--- config.mk ---
export PLATFORM = ihp-sg13g2
export DESIGN_NAME = scan_cut
export DESIGN_NICKNAME = d
export VERILOG_FILES = /design/src/rtl/scan_cut_pkg.sv /design/src/rtl/scan_cell.sv /design/src/rtl/scan_cut.sv
export SDC_FILE = /design/constraint.sdc
export NUM_CORES = 1
export LEC_CHECK = 0
export ABC_AREA = 1
export BUFFER_PORTS_ARGS = -buffer_cell sg13g2_buf_2
export CAP_MARGIN = 5
export CORE_MARGIN = 22
export CORE_UTILIZATION = 35
export CTS_BUF_LIST = sg13g2_buf_8
export CTS_CLUSTER_DIAMETER = 40
export DETAILED_ROUTE_END_ITERATION = 8
export PLACE_DENSITY = 0.59
export RECOVER_POWER = 100
export SETUP_SLACK_MARGIN = 0.05
export SLEW_MARGIN = 10
export SYNTH_ARGS = -nofsm -noshare
export SYNTH_HDL_FRONTEND = slang
export SYNTH_SLANG_ARGS = --single-unit
--- constraint.sdc ---
create_clock -name clk -period 1.61 [get_ports clk]
set_input_delay 0.322 -clock clk [delete_from_list [all_inputs] [get_ports clk]]
set_output_delay 0.322 -clock clk [all_outputs]
set_load 0.05 [all_outputs]
--- src/rtl/scan_cut_pkg.sv ---
// Shared constants for the scan-inserted CUT: chain length, I/O widths and
// the three state taps folded into each primary output.
package scan_cut_pkg;
  localparam int unsigned N_CELLS = 227;
  localparam int unsigned N_PI    = 35;
  localparam int unsigned N_PO    = 49;

  localparam int unsigned TAP0 = 0;
  localparam int unsigned TAP1 = 49;
  localparam int unsigned TAP2 = 98;
endpackage

--- src/rtl/scan_cell.sv ---
// Mux-D scan flip-flop: se selects the serial input over the functional d.
module scan_cell (
  input  logic clk,
  input  logic rst,
  input  logic se,
  input  logic si,
  input  logic d,
  output logic q
);
  always_ff @(posedge clk) begin
    if (rst)     q <= 1'b0;
    else if (se) q <= si;
    else         q <= d;
  end
endmodule

--- src/rtl/scan_cut.sv ---
// Scan-inserted sequential CUT: 227 cells on one chain, nonlinear capture
// function over 35 gated primary inputs, Moore XOR-folded outputs.
module scan_cut
  import scan_cut_pkg::*;
(
  input  logic bistmode,
  input  logic scanmode,
  input  logic sdi,
  output logic sdo,
  input  logic clk,
  input  logic rst,
  input  logic pi0,  pi1,  pi2,  pi3,  pi4,  pi5,  pi6,  pi7,  pi8,  pi9,
  input  logic pi10, pi11, pi12, pi13, pi14, pi15, pi16, pi17, pi18, pi19,
  input  logic pi20, pi21, pi22, pi23, pi24, pi25, pi26, pi27, pi28, pi29,
  input  logic pi30, pi31, pi32, pi33, pi34,
  output logic po0,  po1,  po2,  po3,  po4,  po5,  po6,  po7,  po8,  po9,
  output logic po10, po11, po12, po13, po14, po15, po16, po17, po18, po19,
  output logic po20, po21, po22, po23, po24, po25, po26, po27, po28, po29,
  output logic po30, po31, po32, po33, po34, po35, po36, po37, po38, po39,
  output logic po40, po41, po42, po43, po44, po45, po46, po47, po48
);
  logic [N_PI-1:0]    p_raw;
  logic [N_PI-1:0]    p;
  logic [N_CELLS-1:0] s;
  logic [N_CELLS-1:0] d;
  logic [N_PO-1:0]    po_vec;

  assign p_raw = {pi34, pi33, pi32, pi31, pi30, pi29, pi28, pi27, pi26, pi25,
                  pi24, pi23, pi22, pi21, pi20, pi19, pi18, pi17, pi16, pi15,
                  pi14, pi13, pi12, pi11, pi10, pi9,  pi8,  pi7,  pi6,  pi5,
                  pi4,  pi3,  pi2,  pi1,  pi0};

  // BIST isolation only touches the capture path; shift and decode ignore it.
  assign p = bistmode ? '0 : p_raw;

  for (genvar i = 0; i < N_CELLS; i++) begin : g_cell
    localparam int unsigned PREV = (i + N_CELLS - 1) % N_CELLS;
    localparam int unsigned NXT1 = (i + 1) % N_CELLS;
    localparam int unsigned NXT2 = (i + 2) % N_CELLS;
    localparam int unsigned PIDX = i % N_PI;

    logic si;
    if (i == 0) begin : g_head
      assign si = sdi;
    end else begin : g_body
      assign si = s[PREV];
    end

    assign d[i] = s[PREV] ^ (s[NXT1] & s[NXT2]) ^ p[PIDX];

    scan_cell u_cell (
      .clk (clk),
      .rst (rst),
      .se  (scanmode),
      .si  (si),
      .d   (d[i]),
      .q   (s[i])
    );
  end

  for (genvar j = 0; j < N_PO; j++) begin : g_po
    assign po_vec[j] = s[j + TAP0] ^ s[j + TAP1] ^ s[j + TAP2];
  end

  assign sdo = s[N_CELLS-1];

  assign {po48, po47, po46, po45, po44, po43, po42, po41, po40, po39,
          po38, po37, po36, po35, po34, po33, po32, po31, po30, po29,
          po28, po27, po26, po25, po24, po23, po22, po21, po20, po19,
          po18, po17, po16, po15, po14, po13, po12, po11, po10, po9,
          po8,  po7,  po6,  po5,  po4,  po3,  po2,  po1,  po0} = po_vec;
endmodule

==> tab_implementation.tex, run 1 <==
\begin{tabular}{lr}
\hline
Metric & Value \\
\hline
\multicolumn{2}{l}{\textbf{Clocking}} \\
\quad Clock insertion delay at the later pin of the skew report & 0.35 ns \\
\quad Clock-pin slew on the worst setup and hold paths & 0.03 ns \\
\quad Clock root buffer master & buf\_8 \\
\quad Clock tree from TritonCTS & done \\
\quad CTS max path bufs & 3 \\
\quad Number of sinks on the clock net & 227 \\
\quad Num CTS Buffers & 89 \\
\quad CTS H-tree depth & 4 \\
\multicolumn{2}{l}{\textbf{Timing}} \\
\quad Highest achievable clock rate & 665 MHz \\
\quad \# setup viols final & 0 \\
\quad Max-fanout violation count & 1 \\
\quad Max Transition Viols Final & 0 \\
\quad Worst relative slew slack & 81.3\% \\
\quad Slew at the pin with the worst max-slew slack & 0.468 ns \\
\quad Crit share post-route & 93.3\% \\
\quad Setup repair after global routing missed its margin & true \\
\quad Layout Skew & 0.00953 ns \\
\quad Count of endpoints failing hold in the final timing report & 0 \\
\quad Sum Neg Setup Slack & 0 ns \\
\quad Final critical-path required period & 1.50 ns \\
\multicolumn{2}{l}{\textbf{Layout}} \\
\quad Number of flip-flops in the largest register & 227 \\
\quad Antenna Cells & 0 \\
\quad Area growth from synthesis to layout & 6.06\% \\
\quad Area used by sequential logic in the layout & 0.0112 mm2 \\
\quad Share of cells above drive strength 1 & 43.5\% \\
\quad Largest registers in the final layout & g\_cell.u\_cell.q x227 \\
\quad Register with the highest flop count & g\_cell.u\_cell.q \\
\quad Area taken by multi-input logic gates & 0.0209 mm2 \\
\quad Number of standard cells in the layout, taps in and fillers out & 2,811 \\
\quad Layout Utilization & 37.6\% \\
\quad Layout fillers & 6,856 \\
\quad Nets & 2,797 \\
\multicolumn{2}{l}{\textbf{Global routing}} \\
\quad Wire length of the first global-routing pass & 120,000 um \\
\quad Global-route total usage across every layer & 7.68\% \\
\quad Global route total overflow & 0 \\
\quad Vias in the first global route & 16,000 \\
\quad Largest net degree at the start of global routing & 17 \\
\quad Number of antenna violations at the first check in global routing & 0 \\
\multicolumn{2}{l}{\textbf{Place}} \\
\quad Placed instance count & 2,648 \\
\quad Count of buffers from port buffering & 89 \\
\quad Placer's final routability congestion estimate & 0.494 \\
\quad DP HPWL & 65,300 um \\
\multicolumn{2}{l}{\textbf{Detailed routing}} \\
\quad Number of DRC violations after detailed-routing iteration 0 & 650 \\
\quad DRC violation count after routing & 0 \\
\quad Detailed-route vias per instance & 5.55 \\
\quad Antenna-violating nets left & 0 \\
\quad Detailed Route WL & 81,000 um \\
\quad Vias & 15,600 \\
\quad Number of detailed-route iterations in the first pass & 4 \\
\quad Wire per inst & 28.8 um \\
\multicolumn{2}{l}{\textbf{Setup path}} \\
\quad Critical path launch point type & register \\
\quad Maximum fanout count along the critical path & 5 \\
\quad Start-to-end type of the worst setup path & reg2out \\
\quad Data arrival time of the critical path & 1.18 ns \\
\quad Endpoint class of the critical path & output port \\
\quad Required time reported for the critical path endpoint & 1.29 ns \\
\multicolumn{2}{l}{\textbf{Yosys}} \\
\quad Top cells by area, synth & dfrbpq\_1, nand2b\_2, a21oi\_2 \\
\quad Synth area leader & dfrbpq\_1 \\
\quad Combinational family with the most area after synthesis & simple AND/OR/NAND/NOR gates \\
\quad Mapped Area & 0.0370 mm2 \\
\quad Synthesized-area fraction occupied by xor and xnor cells & 3.84\% \\
\quad Unique masters post-synth & 22 \\
\quad Top FF cell, synth & dfrbpq\_1 \\
\quad Post-synthesis simple-gate area fraction & 45.5\% \\
\quad Sequential area share after synthesis & 30.1\% \\
\quad Post-synthesis compound-gate area fraction & 8.91\% \\
\quad Leading cell type by number of instances after synthesis & nand2\_1 \\
\quad Yosys synthesis warning count & 1 \\
\quad Multiplexer area fraction after synthesis & 0\% \\
\quad List of most frequent post-synthesis cells & nand2\_1, nand2b\_2, nand2\_2, nand3\_1, dfrbpq\_1 \\
\quad Fraction of post-synthesis cell area in the top cell type by area & 30.1\% \\
\quad Cells after synthesis & 2,452 \\
\quad Post-Synthesis Mean Instance Area & 15.1 um2 \\
\quad FF+latch count, synth & 227 \\
\multicolumn{2}{l}{\textbf{Power and ir drop}} \\
\quad Pwr per Cell Area & 459 mW/mm2 \\
\quad Worst IR Drop VDD & 15.0 mV \\
\quad Static leakage & 4270 nW \\
\quad Power Total & 0.0180 W \\
\multicolumn{2}{l}{\textbf{Outcome}} \\
\quad Result of the run & finished with violations \\
\quad Violated checks & fanout limit \\
\multicolumn{2}{l}{\textbf{Floorplan}} \\
\quad Initial standard-cell utilization of the core & 35.4\% \\
\quad Die ar. & 0.136 mm2 \\
\quad Well-tap cell count & 0 \\
\quad Rows & 85 \\
\quad Chip Width & 369 um \\
\quad Area of the core & 0.104 mm2 \\
\quad Top-level I/O count & 90 \\
\quad Height of the die & 369 um \\
\multicolumn{2}{l}{\textbf{Min path}} \\
\quad Worst Hold Class & in2reg \\
\multicolumn{2}{l}{\textbf{Flow run}} \\
\quad Max-cap violation count & 0 \\
\hline
\end{tabular}
## layout make-up
class,instances,area share [%]
inverter,38,1.78
tie,227,4.20
clock inverter,42,0.712
sequential,227,28.6
multi-input combinational,1950,53.4
clock buffer,103,6.19
timing repair buffer,224,5.13
## what timing repair did
action / in CTS / in global routing
setup buffers: 0 / 18
endpoints found under the setup margin: 29 / 43
pin swaps: 28 / 50
resized for setup: 48 / 69
endpoints found under the hold margin: 0 / 0
hold buffers: 0 / 0
## cell families after synthesis
family	count (synthesis)
other cells	1
flops	227
simple gates	1624
buf+inv	274
compound gates	228
xor+xnor	98
## layout by cell type (no fill, tap or decap), drive strengths merged
master and instances:
nand2 715, nand2b 453, buf 327, nand3 228, tiehi 227, dfrbpq 227, a21oi 227, nor2b 226
xnor2 98, inv 80, nor2 2, o21ai 1
## layer usage
layer	global-route usage [%]	vias to the layer above	wire length, um
Metal1	-	8303	-
Metal2	18.9	7009	43500
Metal3	12.2	284	34800
Metal4	0.192	12	2350
Metal5	0.0797	-	300
## metrics by stage
stage	setup WS [ns]	area (um2)	hold WS [ns]
final	0.107	39200	0.291
after global routing	0.0107	39200	0.254
after CTS	0.0334	40100	0.258
after detailed placement	0.128	37200	0.387
after global placement	0.136	37200	0.384
after floorplan	0.591	38600	0.348
## where the power goes
| group | total [W] | internal, W | switching [W] |
|---|---|---|---|
| clock | 0.00715 | 0.00478 | 0.00237 |
| sequential | 0.00841 | 0.00807 | 0.000343 |
| combinational | 0.00244 | 0.00105 | 0.00139 |
| total | 0.0180 | 0.0139 | 0.00410 |
## critical path, cell delays in order, from the launching register on
cell      delay [ns]
dfrbpq_2        0.23
xnor2_1         0.12
xnor2_1         0.25
buf_2           0.23
## final timing paths
check                        from                   end  slack [ns]  depth (start not counted)
max          g_cell[100].u_cell.q                   po2        0.11                          3
min                           rst  g_cell[139].u_cell.q        0.29                          4
max reg2reg   g_cell[62].u_cell.q   g_cell[60].u_cell.q        0.67                          6
min reg2reg  g_cell[127].u_cell.q  g_cell[128].u_cell.q        0.38                          2
Note: power is estimated with default switching activity, not from simulation.
==> run 2, diff against run 1 <==
Settings changed: CORE_MARGIN 22 to unset.
Clock period 1.61 ns to 1.4 ns, I/O delays scaled along.
==> tab_implementation.tex, run 2 (synthesis gave the netlist of run 1 again) <==
\begin{tabular}{lr}
\hline
Metric & Value \\
\hline
\multicolumn{2}{l}{\textbf{Outcome}} \\
\quad Result of the run & finished with violations \\
\quad Violated checks & fanout limit, setup timing \\
\multicolumn{2}{l}{\textbf{Place}} \\
\quad DP HPWL & 64,400 um \\
\quad Placed instance count & 2,660 \\
\quad Post-placement worst setup slack & 0.0168 ns \\
\quad Area after DPL & 0.0375 mm2 \\
\quad Placer's final routability congestion estimate & 0.486 \\
\quad Count of buffers from port buffering & 89 \\
\multicolumn{2}{l}{\textbf{Global routing}} \\
\quad Wire length of the first global-routing pass & 121,000 um \\
\quad Global route total overflow & 0 \\
\quad Metal4 capacity usage during global routing & 0.107\% \\
\quad Global routing usage on Metal3 & 14.1\% \\
\quad Global-route track usage on Metal2 & 18.4\% \\
\quad Largest net degree at the start of global routing & 17 \\
\quad Global-route total usage across every layer & 8.07\% \\
\quad Busiest grt layer & Metal2 \\
\quad Number of antenna violations at the first check in global routing & 0 \\
\quad Vias in the first global route & 16,100 \\
\multicolumn{2}{l}{\textbf{Floorplan}} \\
\quad Initial standard-cell utilization of the core & 35.5\% \\
\quad Die ar. & 0.130 mm2 \\
\quad Chip Width & 360 um \\
\quad Rows & 85 \\
\quad Height of the die & 360 um \\
\quad Top-level I/O count & 90 \\
\quad Well-tap cell count & 0 \\
\quad Area of the core & 0.104 mm2 \\
\multicolumn{2}{l}{\textbf{Timing}} \\
\quad \# setup viols final & 7 \\
\quad Final critical-path required period & 1.43 ns \\
\quad Layout Skew & 0.0129 ns \\
\quad Setup slack after layout & -0.0328 ns \\
\quad Worst relative slew slack & 80.7\% \\
\quad Worst Hold Margin & 0.202 ns \\
\quad Max Transition Viols Final & 0 \\
\quad Max-fanout violation count & 1 \\
\quad Crit share post-route & 102\% \\
\quad Count of endpoints failing hold in the final timing report & 0 \\
\quad Setup repair after global routing missed its margin & true \\
\quad Slew at the pin with the worst max-slew slack & 0.483 ns \\
\quad Highest achievable clock rate & 698 MHz \\
\multicolumn{2}{l}{\textbf{Detailed routing}} \\
\quad Vias & 15,500 \\
\quad Number of detailed-route iterations in the first pass & 7 \\
\quad Wire per inst & 28.2 um \\
\quad Number of DRC violations after detailed-routing iteration 0 & 606 \\
\quad Detailed Route WL & 81,300 um \\
\quad Antenna-violating nets left & 0 \\
\quad DRC violation count after routing & 0 \\
\quad Detailed-route vias per instance & 5.38 \\
\multicolumn{2}{l}{\textbf{Setup path}} \\
\quad Endpoint class of the critical path & output port \\
\quad Maximum cell stage delay along the critical path & 0.24 ns \\
\quad Start-to-end type of the worst setup path & reg2out \\
\quad Critical path launch point type & register \\
\quad Sequence of cells on the critical path & xnor2\_1 > xnor2\_1 > buf\_8 \\
\quad Maximum fanout count along the critical path & 2 \\
\quad Max stage delay cell, worst path & xnor2\_1 \\
\quad Required time reported for the critical path endpoint & 1.12 ns \\
\quad Crit-path most repeated cell & xnor2\_1 \\
\quad Data arrival time of the critical path & 1.15 ns \\
\quad Kind of cell adding the most delay to the critical path & XOR/XNOR gates \\
\quad Buffering stage count on the worst path with inverters included & 1 \\
\multicolumn{2}{l}{\textbf{Layout}} \\
\quad Number of flip-flops in the largest register & 227 \\
\quad Layout fillers & 6,746 \\
\quad Most common cell after layout, fill and taps aside & nand2\_1 \\
\quad Area growth from synthesis to layout & 10.2\% \\
\quad Commonest non-fill, non-tap cells in the layout & nand2\_1, nand2b\_2, nand2\_2 \\
\quad Share of cells above drive strength 1 & 44.5\% \\
\quad Register with the highest flop count & g\_cell.u\_cell.q \\
\quad Nets & 2,868 \\
\quad Number of standard cells in the layout, taps in and fillers out & 2,882 \\
\quad Largest registers in the final layout & g\_cell.u\_cell.q x227 \\
\quad Summed area of non-filler cells in the final layout & 0.0408 mm2 \\
\quad Antenna Cells & 0 \\
\quad Layout Utilization & 39.1\% \\
\multicolumn{2}{l}{\textbf{Power and ir drop}} \\
\quad Pwr per Cell Area & 525 mW/mm2 \\
\quad Static leakage & 4200 nW \\
\quad Worst IR Drop VDD & 20.9 mV \\
\multicolumn{2}{l}{\textbf{Clocking}} \\
\quad Num CTS Buffers & 85 \\
\quad Clock root buffer master & buf\_8 \\
\quad Quantity of hold-fixing buffers added after cts & 0 \\
\quad Clock-pin slew on the worst setup and hold paths & 0.03 ns \\
\quad Clock insertion delay at the later pin of the skew report & 0.35 ns \\
\quad CTS H-tree depth & 4 \\
\quad Clock tree from TritonCTS & done \\
\quad CTS max path bufs & 3 \\
\quad Number of sinks on the clock net & 227 \\
\multicolumn{2}{l}{\textbf{Min path}} \\
\quad Worst Hold Class & in2reg \\
\multicolumn{2}{l}{\textbf{Flow run}} \\
\quad Max-cap violation count & 0 \\
\hline
\end{tabular}
-- run 2: changes by cell type in the layout (fill, tap and decap cells not counted), moves of 5 or more --
cell and change:
nand2_2 +5, buf_2 -47, nand2b_1 -15, nand2b_2 +15, dfrbpq_2 +30, buf_1 +73
dfrbpq_1 -30, a21oi_1 -10, a21oi_2 +10, buf_8 +51, nand2_1 -5, inv_2 -12
-- run 2: cell type report --
class	count	area [um2]	area share [%]
clock inverters	33	238	0.583
multi-input cells	1950	21100	51.7
inverters	38	700	1.72
tie cells	227	1650	4.04
repair buffers	299	3250	7.96
flip-flops and latches	227	11300	27.7
clock buffers	108	2550	6.25
-- run 2: worst reg2reg max path: stages, from the launching register on --
cell	delay [ns]
dfrbpq_1	0.20
buf_1	0.18
nand2_1	0.14
nand2b_2	0.15
nand3_1	0.07
nand2_1	0.06
nor2b_2	0.05
-- run 2: repair_timing --
item                       4_1_cts  5_1_grt
resized for setup              184        8
setup buffers                   54       27
pin swaps                       85       64
setup endpoints to repair       49       49
-- run 2: worst paths after layout --
check,endpoint,slack (ns),cells past startpoint,startpoint
hold / removal,g_cell[153].u_cell.q,0.20,4,rst
setup reg to reg,g_cell[226].u_cell.q,0.43,6,g_cell[1].u_cell.q
hold reg to reg,g_cell[105].u_cell.q,0.39,2,g_cell[104].u_cell.q
setup / recovery,po27,-0.03,3,g_cell[76].u_cell.q
-- run 2: per-layer routing --
layer	vias to the layer above	wire (um)
Metal2	6879	41400
Metal4	2	1230
Metal1	8426	-
Metal3	196	38700
Metal5	-	42
-- run 2: where the power goes --
group	switching, W	internal, W	total (W)
Clock	0.00276	0.00574	0.00851
Sequential	0.000340	0.00929	0.00963
Combinational	0.00173	0.00153	0.00326
Total	0.00483	0.0166	0.0214
-- run 2: metrics by stage --
| step | power, W | TNS, ns |
|---|---|---|
| floorplan | 0.0120 | 0 |
| global placement | 0.0126 | 0 |
| detailed placement | 0.0126 | 0 |
| CTS | 0.0216 | -1.46 |
| global route | 0.0221 | -7.85 |
| finish | 0.0214 | -0.0728 |
